==> src/rtl/seq_detector_param_pkg.sv <==
// Shared helpers for the serial pattern detector.
// Only constant functions live here; all sizing stays on the module parameters.
package seq_detector_param_pkg;

  // Width of the fill counter, which counts 0..n-1 and is never narrower than 1 bit.
  function automatic int fill_w(input int n);
    if (n <= 2) begin
      return 1;
    end
    return $clog2(n);
  endfunction

endpackage

==> src/rtl/seq_detector_param_sat_counter.sv <==
// Saturating match counter with a sticky "reached all-ones" flag.
// The clear input wins over a same-cycle increment, so that increment is dropped.
module sat_counter #(
  parameter int W = 8
) (
  input  logic         clk,
  input  logic         rst,
  input  logic         inc,
  input  logic         clr,
  output logic [W-1:0] cnt,
  output logic         sat
);

  localparam logic [W-1:0] CNT_MAX    = '1;
  localparam logic [W-1:0] CNT_MAX_M1 = CNT_MAX - 1'b1;

  logic [W-1:0] r_cnt;
  logic         r_sat;

  // Count increments, stop at all-ones, and latch sat on the step that reaches it.
  always_ff @(posedge clk or negedge rst) begin
    if (!rst) begin
      r_cnt <= '0;
      r_sat <= 1'b0;
    end else if (clr) begin
      r_cnt <= '0;
      r_sat <= 1'b0;
    end else if (inc && (r_cnt != CNT_MAX)) begin
      r_cnt <= r_cnt + 1'b1;
      if (r_cnt == CNT_MAX_M1) begin
        r_sat <= 1'b1;
      end
    end
  end

  assign cnt = r_cnt;
  assign sat = r_sat;

endmodule

==> src/rtl/seq_detector_param.sv <==
// Parameterised serial pattern detector (Mealy).
// State is the last PAT_W-1 bits seen plus how many of them are valid; the
// incoming bit completes the window, so y is combinational from state, en and i.
module seq_detector_param
  import seq_detector_param_pkg::*;
#(
  parameter int               PAT_W   = 4,
  parameter logic [PAT_W-1:0] PATTERN = 4'b0110,
  parameter bit               OVERLAP = 1'b1,
  parameter int               CNT_W   = 8
) (
  input  logic             clk,
  input  logic             rst,
  input  logic             en,
  input  logic             i,
  input  logic             clr,
  output logic             y,
  output logic             y_q,
  output logic [CNT_W-1:0] match_cnt,
  output logic             sat
);

  localparam int             FW       = fill_w(PAT_W);
  localparam logic [FW-1:0]  FILL_MAX = FW'(PAT_W - 1);

  logic [PAT_W-2:0] r_hist;
  logic [FW-1:0]    r_fill;
  logic             r_y_q;
  logic [PAT_W-1:0] w_window;
  logic             w_y;

  // Oldest held bit lands in the MSB, matching PATTERN's first-received-first order.
  assign w_window = {r_hist, i};

  // A match needs a full history window, a consumed bit, and the right contents.
  assign w_y = en && (r_fill == FILL_MAX) && (w_window == PATTERN);

  // Detector state: shift history on every consumed bit; after a match either keep
  // the window (overlapping) or start collecting a fresh one (non-overlapping).
  always_ff @(posedge clk or negedge rst) begin
    if (!rst) begin
      r_hist <= '0;
      r_fill <= '0;
      r_y_q  <= 1'b0;
    end else begin
      r_y_q <= w_y;
      if (en) begin
        r_hist <= w_window[PAT_W-2:0];
        if (w_y && !OVERLAP) begin
          r_fill <= '0;
        end else if (r_fill != FILL_MAX) begin
          r_fill <= r_fill + 1'b1;
        end
      end
    end
  end

  sat_counter #(
    .W (CNT_W)
  ) u_cnt (
    .clk (clk),
    .rst (rst),
    .inc (w_y),
    .clr (clr),
    .cnt (match_cnt),
    .sat (sat)
  );

  assign y   = w_y;
  assign y_q = r_y_q;

endmodule

==> config.mk <==
export PLATFORM = asap7
export DESIGN_NAME = seq_detector_param
export DESIGN_NICKNAME = d
export VERILOG_FILES = /design/src/rtl/seq_detector_param_pkg.sv /design/src/rtl/seq_detector_param_sat_counter.sv /design/src/rtl/seq_detector_param.sv
export SDC_FILE = /design/constraint.sdc
export NUM_CORES = 1
export LEC_CHECK = 0
export ABC_AREA = 1
export BUFFER_PORTS_ARGS = -buffer_cell BUFx2_ASAP7_75t_R
export CORE_ASPECT_RATIO = 0.75
export CORE_MARGIN = 2
export CORE_UTILIZATION = 40
export CORNER = TC
export DETAILED_ROUTE_END_ITERATION = 8
export GPL_TIMING_DRIVEN = 0
export PLACE_DENSITY_LB_ADDON = 0.08
export RECOVER_POWER = 50
export SETUP_SLACK_MARGIN = 15.0
export SYNTH_ARGS = -nofsm -noshare
export SYNTH_HDL_FRONTEND = slang
export SYNTH_SLANG_ARGS = --single-unit
==> constraint.sdc <==
# times in ps, capacitances in fF
create_clock -name clk -period 635 [get_ports clk]
set_input_delay 127 -clock clk [delete_from_list [all_inputs] [get_ports clk]]
set_output_delay 127 -clock clk [all_outputs]
set_load 10 [all_outputs]
=== Yosys cells after proc, flatten, opt, wreduce, memory -nomap -nowiden ===
Cells that the tools add are included.

* Bits in registers: 15
* Output and inout bits: 11
* Logic and storage cells: 24

* Add/subtract/negate cells: 2
* Equal/unequal tests: 5
* Mux-type cells: 5
* Reduce and logical (&&, ||, !) cells: 7

{| class="wikitable"
|+ Operators with widths
! cell !! number
|-
| 8-bit 2-to-1 mux || 2
|-
| 8-bit by 1-bit adder with 8-bit output, second input constant || 1
|-
| 8-bit == test, second input constant || 1
|-
| 8-bit != test, second input constant || 1
|-
| 4-bit by 3-bit == test with 1-bit output, second input constant || 1
|-
| 2-bit AND reduction || 2
|-
| 2-bit nonzero test || 2
|-
| 1-bit logical AND || 3
|-
| 1-bit 2-to-1 mux || 3
|-
| 2-bit by 1-bit adder with 2-bit output, second input constant || 1
|-
| 2-bit == test, second input constant || 1
|-
| 2-bit != test, second input constant || 1
|}

=== Logic depth before layout (Yosys ltp) ===
Gate-level depths: netlist of run 1.

* Depth after elaboration: 6
* Depth in mapped cells: 8
* Depth with buffers taken out: 7

=== Hierarchy ===
Synthesis of run 1 repeated with hierarchy kept, for this count alone.

* Cells, all modules: 97
* Area total of the unflattened synthesis: 13.661 µm²

{| class="wikitable"
|+ Modules (own cells, without submodules)
! module !! instances !! cells each !! area an instance (µm²) !! seq. area each (µm²)
|-
| sat_counter || 1 || 70 || 9.419 || 3.412
|-
| seq_detector_param || 1 || 27 || 4.243 || 2.274
|}

=== Worst setup path before layout of run 1 ===
No wires, ideal clock.

* Kind: input to output
* Start: input port en
* End: output port y
* Arrival time: 203.1 ps
* Required time: 508.0 ps
* Slack: 304.9 ps
* Cell stages on the path: 3
* Cell sequence: BUFx6f NAND3x1 NOR2x2

* Word-level cells in the longest chain between the ends: 2

{| class="wikitable"
|+ Ends and longest elaborated chain
! element !! RTL line !! source
|-
| start: declaration || seq_detector_param.sv:14 || <nowiki>input logic en,</nowiki>
|-
| 1-bit logical AND (2 in a row) || seq_detector_param.sv:36 || <nowiki>assign w_y = en && (r_fill == FILL_MAX) && (w_window == PATTERN);</nowiki>
|-
| end: declaration || seq_detector_param.sv:17 || <nowiki>output logic y,</nowiki>
|}

No other way between the ends.

=== Worst setup path after layout of run 1 ===
Same ends and word-level chain as after synthesis.

==> results_dict.tcl, run 1 <==
set metrics [dict create \
    synth_xor_area_frac 0.0227 \
    syn_area_um2 14.2 \
    ir_drop_mv 1.14 \
    cp_slowest_cell "BUFx2" \
    arrival_ps 251 \
    dr.first_iter.drc_count 28 \
    hold_buffers 0 \
    area_growth_pct 19.6 \
    m3_length_um 102 \
    final_nets 140 \
    tightest_slew_ps 67.0 \
    critPathKind "input port to output port" \
    grt_pass1_wl_um 393 \
    drive_gt1_frac 0.299 \
    htreeDepth 1 \
    path_common_cell "BUFx2" \
    rows 18 \
    crit_chain "BUFx2, NAND3x1, NOR2x2, BUFx2" \
    max-cap-violations 0 \
    path_clk_slew_ps 28 \
    post-route-period-util 0.595 \
    post_drt_wl_per_cell_um 1.35 \
    viasPerCell 5.13 \
    synth_comb_area_leader "simple AND/OR/NAND/NOR gates" \
    drt-m2-wl_um 103 \
    cts-root-buf "BUFx2" \
    cts_setup_buffers 0 \
    syn_avg_cell_area_um2 0.137 \
    yosys.area_share.simple 0.303 \
    port_buffers 13 \
    clock-sinks 15 \
    diodes 0 \
    postRouteAntennaNets 0 \
    path_buf_inv 2 \
    drcViolationCount 0 \
    synth-adder-area-share 0 \
    wl_um 229 \
    synthCells 103 \
    grt_pass1_vias 846 \
    crit_family "buffers and inverters" \
    hold_viol 0 \
    yosys_warnings 1 \
    power.density_nw_per_um2 2850 \
    cts_made_buffers 3 \
    grt_start_max_net_pins 16 \
    fmax_mhz 2650 \
    startpoint_type "input port" \
    cp-end-kind "output port" \
    grt_use_total 0.0306 \
    gp_congestion 0.479 \
    ioPinCount 16 \
    clkLatencyLatePin_ps 43 \
    die_h_um 9.15 \
    wl_m4_um 15 \
    timing.setup.tns_ps 0 \
    cp_slowest_stage_delay_ps 39 \
    finalMaxSlewViolations 0 \
    cts_tree "built" \
    dieArea_um2 99.5 \
    post_cts_resized 0 \
    fin_worst_skew_ps 4.05 \
    layout_common_cells "BUFx2, INVx1, DFFASRHQNx1, TIEHIx1, NAND2x1" \
    core_um2 33.1 \
    slew_headroom 0.790 \
    cp.required_ps 508 \
    hold_slack_ps 58.2 \
    ys_types 21 \
    setup-violations-final 0 \
    vias 872 \
    grt-ovfl-total 0 \
    final_common_cell "BUFx2" \
    dpl.hpwl_um 190 \
    synth-seq-cells 15 \
    die_w_um 10.9 \
    leakage_uw 0.0121 \
    synth.yosys.seq_area_share 0.402 \
    initial_core_util 0.428 \
    drtPass1Iterations 3 \
    rsz0062_at_grt "no" \
    status "complete, no violations" \
    min_period_ps 378 \
    path_max_fanout 10 \
    clk_path_buf_depth 2 \
    hold_class "flop to flop" \
    synth_compound_area_frac 0.170 \
]
==> synthesized netlist by cell type <==
library cell | number | share of area
NOR2x2 | 4 | 0.041
NAND3x1 | 2 | 0.023
INVx1 | 16 | 0.049
BUFx6f | 1 | 0.010
BUFx12f | 1 | 0.019
OAI21x1 | 8 | 0.066
NAND2x1 | 10 | 0.062
AND2x2 | 3 | 0.019
DFFASRHQNx1 | 15 | 0.40
OR4x1 | 1 | 0.0072
NAND2x2 | 7 | 0.072
NOR2x1 | 9 | 0.056
TIEHIx1 | 1 | 0.0031
INVx2 | 4 | 0.016
NOR3x1 | 1 | 0.011
XOR2x2 | 2 | 0.023
AO21x1 | 9 | 0.056
OA21x2 | 1 | 0.0072
AOI21x1 | 5 | 0.041
AND3x1 | 2 | 0.012
BUFx2 | 1 | 0.0051
==> flip-flops by register name, indices dropped and copies added, names as in the netlist <==
register and count:
u_cnt.cnt 8, r_hist 3, r_fill 2, u_cnt.sat 1
y_q 1
==> power by group <==
group	internal, uW	total [uW]	switching, uW
registers	20.0	21.5	1.52
clock network	6.41	15.1	8.73
logic	4.20	11.6	7.36
total	30.6	48.2	17.6
==> final cells by class <==
| type | instances | area (um2) |
|---|---|---|
| fillers | 187 | 16.1 |
| plain buffers | 3 | 0.408 |
| well taps | 36 | 1.05 |
| flip-flops and latches | 15 | 5.69 |
| clock buffers | 4 | 0.292 |
| repair buffers | 13 | 0.948 |
| multi-input cells | 64 | 6.95 |
| inverters | 20 | 0.933 |
| tie cells | 15 | 0.656 |
==> through the flow <==
stage	instance area, um2	power [uW]	setup WS, ps	std cells	utilization
after floorplan	14.8	32.2	305	117	-
after global placement	16.8	33.9	273	166	0.507
after detailed placement	16.8	34.1	273	166	0.507
after CTS	17.1	49.1	273	170	0.516
after global routing	16.9	50.2	252	170	0.512
final	16.9	48.2	257	170	0.512
==> worst register-to-register path: stages (launching register included) <==
cell,delay [ps]
DFFASRHQNx1,81
NOR2x2,31
NAND2x2,20
NOR2x2,16
INVx2,8
AOI21x1,18
BUFx12f,26
NAND2x2,15
OAI21x1,8
==> cells by family after synthesis <==
family | Yosys count
AO/OA/AOI/OAI | 23
XOR/XNOR | 2
buffers and inverters | 23
flip-flops | 15
AND/OR/NAND/NOR | 39
other | 1
==> metal layers <==
| metal | share of wire | up-vias | GRT usage |
|---|---|---|---|
| M2 | 0.45 | 470 | 0.0696 |
| M6 | 0 | 0 | 0 |
| M7 | 0 | - | 0 |
| M1 | - | 361 | - |
| M4 | 0.066 | 11 | 0.0174 |
| M5 | 0.035 | 0 | 0.00815 |
| M3 | 0.45 | 30 | 0.0544 |
==> path summary, 6_finish.rpt <==
| check | start | to | slack, ps | cells after the start |
|---|---|---|---|---|
| max reg2reg | u_cnt.cnt[0] | u_cnt.cnt[3] | 397 | 8 |
| max | en | y | 257 | 4 |
| max in group asynchronous | rst | u_cnt.cnt[5] | 529 | 1 |
| min in group asynchronous | rst | r_hist[0] | 83 | 1 |
| min | u_cnt.sat | u_cnt.sat | 58 | 1 |
| min reg2reg | u_cnt.sat | u_cnt.sat | 58 | 1 |
Note: power is estimated with default switching activity, not from simulation.
==> run 2, diff against run 1 <==
- clock period: 635 -> 350 ps (I/O delays scaled with it)
==> run 2 against run 1 <==
Power rose by 83%. Global-route usage stayed put. Core utilization increased by 0.40 points. Setup slack worse by 200 ps. Flip-flop and latch count is the same. Combinational power is 86% higher. Clock skew decreased by 0.055 ps. Design area up 0.78%.
==> results_dict.tcl, run 2 (synthesized netlist as in run 1, its figures left out) <==
set metrics [dict create \
    port_buffers 13 \
    reg2reg_depth 8 \
    arrival_ps 227 \
    ir_drop_mv 2.08 \
    grt_start_max_net_pins 16 \
    vias 874 \
    cp_slowest_stage_delay_ps 76 \
    m3_length_um 103 \
    cp_slowest_cell "DFFASRHQNx1" \
    final_nets 140 \
    clkLatencyLatePin_ps 43 \
    rrSetupSlack_ps 112 \
    path_max_fanout 4 \
    max-cap-violations 0 \
    finalMaxSlewViolations 0 \
    status "complete, no violations" \
    drive_gt1_frac 0.306 \
    cts_made_buffers 3 \
    r2r-start "u_cnt.cnt[0]" \
    tightest_slew_ps 66.9 \
    grt_pass1_wl_um 393 \
    critPathKind "flop to output port" \
    fmax_mhz 3370 \
    reg2reg_to "u_cnt.cnt[3]" \
    layout_common_cells "BUFx2, INVx1, DFFASRHQNx1, TIEHIx1, NAND2x1" \
    slew_headroom 0.791 \
    ioPinCount 16 \
    core_um2 33.1 \
    dieArea_um2 99.5 \
    cp-end-kind "output port" \
    dpl.hpwl_um 190 \
    post-route-period-util 0.847 \
    rsz0062_at_grt "no" \
    drcViolationCount 0 \
    grt_use_total 0.0306 \
    place_area_um2 16.8 \
    die_w_um 10.9 \
    hold_buffers 0 \
    final_common_cell "BUFx2" \
    path_clk_slew_ps 28 \
    grt_pass1_vias 846 \
    cts_setup_buffers 0 \
    dr.first_iter.drc_count 28 \
    min_period_ps 297 \
    post_drt_wl_per_cell_um 1.35 \
    clk_path_buf_depth 2 \
    multiInputGateArea_um2 7.01 \
    power.density_nw_per_um2 5170 \
    wl_um 230 \
    drtPass1Iterations 3 \
    post_cts_resized 0 \
    wl_m4_um 15 \
    hold_class "input port to asynchronous set/reset pin" \
    leakage_uw 0.0123 \
    htreeDepth 1 \
    sequential_cell_area_um2 5.69 \
    diodes 0 \
    die_h_um 9.15 \
    cts-root-buf "BUFx2" \
    drt-m2-wl_um 103 \
    cp.required_ps 280 \
    fin_worst_skew_ps 3.99 \
    hold_viol 0 \
    viasPerCell 5.14 \
    timing.setup.tns_ps 0 \
    area_growth_pct 20.5 \
    crit_chain "INVx1, NOR2x1, NAND2x1, NOR2x2, BUFx2" \
    postRouteAntennaNets 0 \
    gp_congestion 0.479 \
    initial_core_util 0.428 \
    rows 18 \
    clock-sinks 15 \
    startpoint_type "flop" \
    setup-violations-final 0 \
    largest_register_ff_count 8 \
    finalInstanceArea_um2 17.1 \
    grt-ovfl-total 0 \
    cts_tree "built" \
    fill_cells 187 \
]
-- run 2: cell types whose count changed in the layout (fill, tap and decap cells not counted) --
cell,before,now
BUFx2,19,18
BUFx6f,0,1
NAND2x1,11,10
NAND2x2,6,7
-- run 2: metrics by stage --
step                      setup WS [ps]   util  power, uW  hold WS (ps)  cells
after floorplan                     108      -       58.4          48.8    117
after global placement              102  0.507       61.5          58.4    166
after detailed placement            102  0.507       61.8          60.7    166
after CTS                          51.5  0.516       89.0          27.5    170
after global routing               44.5  0.516       91.6          27.7    170
final                              53.4  0.516       88.1          26.3    170
-- run 2: how the worst max path moves through the flow --
stage | endpoint | startpoint | slack (ps)
after floorplan | u_cnt.cnt[2] | en | 108
after global placement | y | i | 102
after detailed placement | y | i | 102
after CTS | y | r_hist[2] | 52
after global routing | y | r_hist[2] | 44
final | y | r_hist[2] | 53
-- run 2: final cells by class --
type	count	share of cell area
tie cells	15	0.0385
multi-input cells	64	0.411
inverters	20	0.0547
plain buffers	3	0.0282
flip-flops and latches	15	0.333
well taps	36	0.0615
repair buffers	13	0.0556
clock buffers	4	0.0171
-- run 2: where the power goes --
group / leakage (uW) / switching, uW / internal, uW
combinational: 0.00966 / 13.6 / 7.95
clock: 0.000273 / 15.9 / 11.6
sequential: 0.00232 / 2.75 / 36.3
total: 0.0123 / 32.3 / 55.9
-- run 2: worst max-delay path: cells and delay by family, from the launching register on --
kind	cells	cell delay [ps]
simple gates	3	48
buf+inv	2	57
flops	1	76
-- run 2: per-layer routing --
metal / track usage / part of all wire / up-vias
M6: 0 / 0 / 0
M5: 0.00815 / 0.035 / 0
M2: 0.0696 / 0.45 / 472
M3: 0.0544 / 0.45 / 30
M7: 0 / 0 / -
M4: 0.0174 / 0.065 / 11
M1: - / - / 361
==> run 3, diff against run 2 <==
- ABC_AREA: 1 -> 0
- clock period: 350 -> 290 ps (I/O delays scaled with it)
==> run 3 against run 2 <==
Clock skew shrank 1.2 ps. Via count decreased by 17%. Worst hold slack worse by 11 ps. Die area is 15% lower. Wire length shrank 17%. Sequential power up 7.4%. Synthesized area is 25% lower. Flip-flop and latch count unchanged. Power fell by 1.5%. Largest power group unchanged.
==> results_dict.tcl, run 3 <==
set metrics [dict create \
    status "complete, no violations" \
    cts_tree "built" \
    dpl.hpwl_um 152 \
    post-route-period-util 0.921 \
    rsz0062_at_grt "yes" \
    viasPerCell 5.23 \
    clock-sinks 15 \
    ys.flop_type "DFFASRHQNx1" \
    rows 15 \
    drtPass1Iterations 2 \
    yosys.area_share.simple 0.265 \
    leakage_uw 0.00987 \
    cp.required_ps 232 \
    yosys.area.top_type "DFFASRHQNx1" \
    wl_um 190 \
    postRouteAntennaNets 0 \
    synthCells 73 \
    synth_xor_area_frac 0.0165 \
    die_w_um 9.95 \
    vias 727 \
    reg2reg_to "u_cnt.cnt[6]" \
    slew_headroom 0.801 \
    cp-end-kind "output port" \
    finalMaxSlewViolations 0 \
    yosys-top-cells-count "DFFASRHQNx1, INVx1, NOR2x1, OA21x2" \
    arrival_ps 209 \
    ys_top_cells_by_area "DFFASRHQNx1, INVx1, OA21x2" \
    ir_drop_mv 3.07 \
    critPathKind "flop to output port" \
    synth_top_area_share 0.536 \
    sequential_cell_area_um2 5.69 \
    setup-violations-final 0 \
    gp_congestion 0.488 \
    drcViolationCount 0 \
    rrSetupSlack_ps 36 \
    core_um2 23.8 \
    dr.first_iter.drc_count 8 \
    reg2reg_depth 4 \
    grt-ovfl-total 0 \
    hold_buffers 0 \
    hold_viol 0 \
    syn_area_um2 10.6 \
    fmax_mhz 3740 \
    max-cap-violations 0 \
    ys_types 20 \
    layout_common_cells "BUFx2, INVx1, DFFASRHQNx1, TIEHIx1, OA21x2" \
    fill_cells 141 \
    cts_made_buffers 3 \
    synth-adder-area-share 0 \
    initial_core_util 0.445 \
    htreeDepth 1 \
    synth-seq-cells 15 \
    grt_pass1_wl_um 311 \
    clk_path_buf_depth 2 \
    path_clk_slew_ps 25 \
    final_common_cell "BUFx2" \
    syn_avg_cell_area_um2 0.145 \
    ioPinCount 16 \
    r2r-start "u_cnt.cnt[2]" \
    cts-root-buf "BUFx2" \
    yosys_warnings 1 \
    post_drt_wl_per_cell_um 1.37 \
    dieArea_um2 84.2 \
    grt_start_max_net_pins 16 \
    final_nets 115 \
    path_max_fanout 6 \
    crit_end "y" \
    hold_class "input port to asynchronous set/reset pin" \
    clkLatencyLatePin_ps 42 \
    area_growth_pct 30.6 \
    multiInputGateArea_um2 4.21 \
    setup.worst_path.start "r_fill[0]" \
    grt_pass1_vias 679 \
    grt_use_total 0.0297 \
    timing.setup.tns_ps 0 \
    largest_register_ff_count 8 \
    startpoint_type "flop" \
    fin_util 0.582 \
    synth-async-reset-ratio 1.00 \
    power.density_nw_per_um2 6260 \
    min_period_ps 267 \
    synth.yosys.seq_area_share 0.536 \
    die_h_um 8.46 \
    drive_gt1_frac 0.358 \
    diodes 0 \
    fin_worst_skew_ps 2.84 \
    port_buffers 15 \
    synth_comb_area_leader "simple AND/OR/NAND/NOR gates" \
    tightest_slew_ps 63.5 \
    synth_compound_area_frac 0.109 \
]
-- run 3: changes by cell type after synthesis, sizes merged, moves of 4 or more --
| cell | before | now |
|---|---|---|
| OA21 | 1 | 5 |
| INV | 20 | 16 |
| OR4 | 1 | 5 |
| NAND2 | 17 | 3 |
| OR3 | 0 | 4 |
| NOR2 | 13 | 5 |
| AO21 | 9 | 2 |
| OAI21 | 8 | 0 |
-- run 3: area by class of cell --
class,count,area share
timing repair buffer,18,0.101
tie,15,0.0473
tap,30,0.0631
multi-input combinational,41,0.304
sequential,15,0.410
inverter,16,0.0536
clock buffer,4,0.0210
-- run 3: logic make-up (layout without fill, tap and decap cells) --
family	Yosys count	in the layout
other cells	1	15
buf+inv	16	38
xor+xnor	1	1
simple gates	29	29
flops	15	15
compound gates	11	11
-- run 3: worst max-delay path, stage by stage (launching register included) --
cell and delay, ps:
DFFASRHQNx1 63, OR4x2 59, NOR2x2 18, BUFx6f 25
-- run 3: metrics by stage --
step                      instances  setup slack [ps]  total power (uW)  hold WS [ps]  instance area [um2]
final                           139              22.8              86.8          15.5                 13.9
after CTS                       138              15.5              87.1          15.6                 13.7
after global placement          132              14.3              54.1          58.9                 13.2
after detailed placement        132              13.1              54.2          58.7                 13.2
after floorplan                  87              49.3              50.3          36.8                 11.2
after global routing            139              15.2              90.9          14.2                 13.9
-- run 3: layer usage --
metal	global-route usage	routed length (um)	up-vias
M1	-	-	296
M2	0.0654	83	388
M3	0.0537	83	33
M4	0.0188	16	10
M5	0.00767	6	0
M6	0	0	0
M7	0	0	-
-- run 3: power by group --
| part | switching [uW] | leakage (uW) | internal (uW) |
|---|---|---|---|
| registers | 1.08 | 0.00236 | 40.8 |
| clock network | 18.2 | 0.000273 | 14.0 |
| logic | 8.17 | 0.00724 | 4.49 |
| total | 27.5 | 0.00987 | 59.4 |
-- run 3: how the worst min path moves through the flow --
stage	end	slack, ps	depth (start not counted)
3_3_place_gp	r_hist[2]	59	1
5_1_grt	u_cnt.cnt[7]	14	1
6_report	u_cnt.cnt[7]	16	1
2_1_floorplan	r_fill[0]	37	0
4_1_cts	u_cnt.cnt[7]	16	1
3_5_place_dp	r_hist[2]	59	1
-- run 3: repair_timing --
item / in CTS / in global routing
endpoints found under the setup margin: 1 / 1
pin swaps: 1 / 0
cloned: 0 / 0
gates resized for setup: 4 / 1
setup buffers: 2 / 1
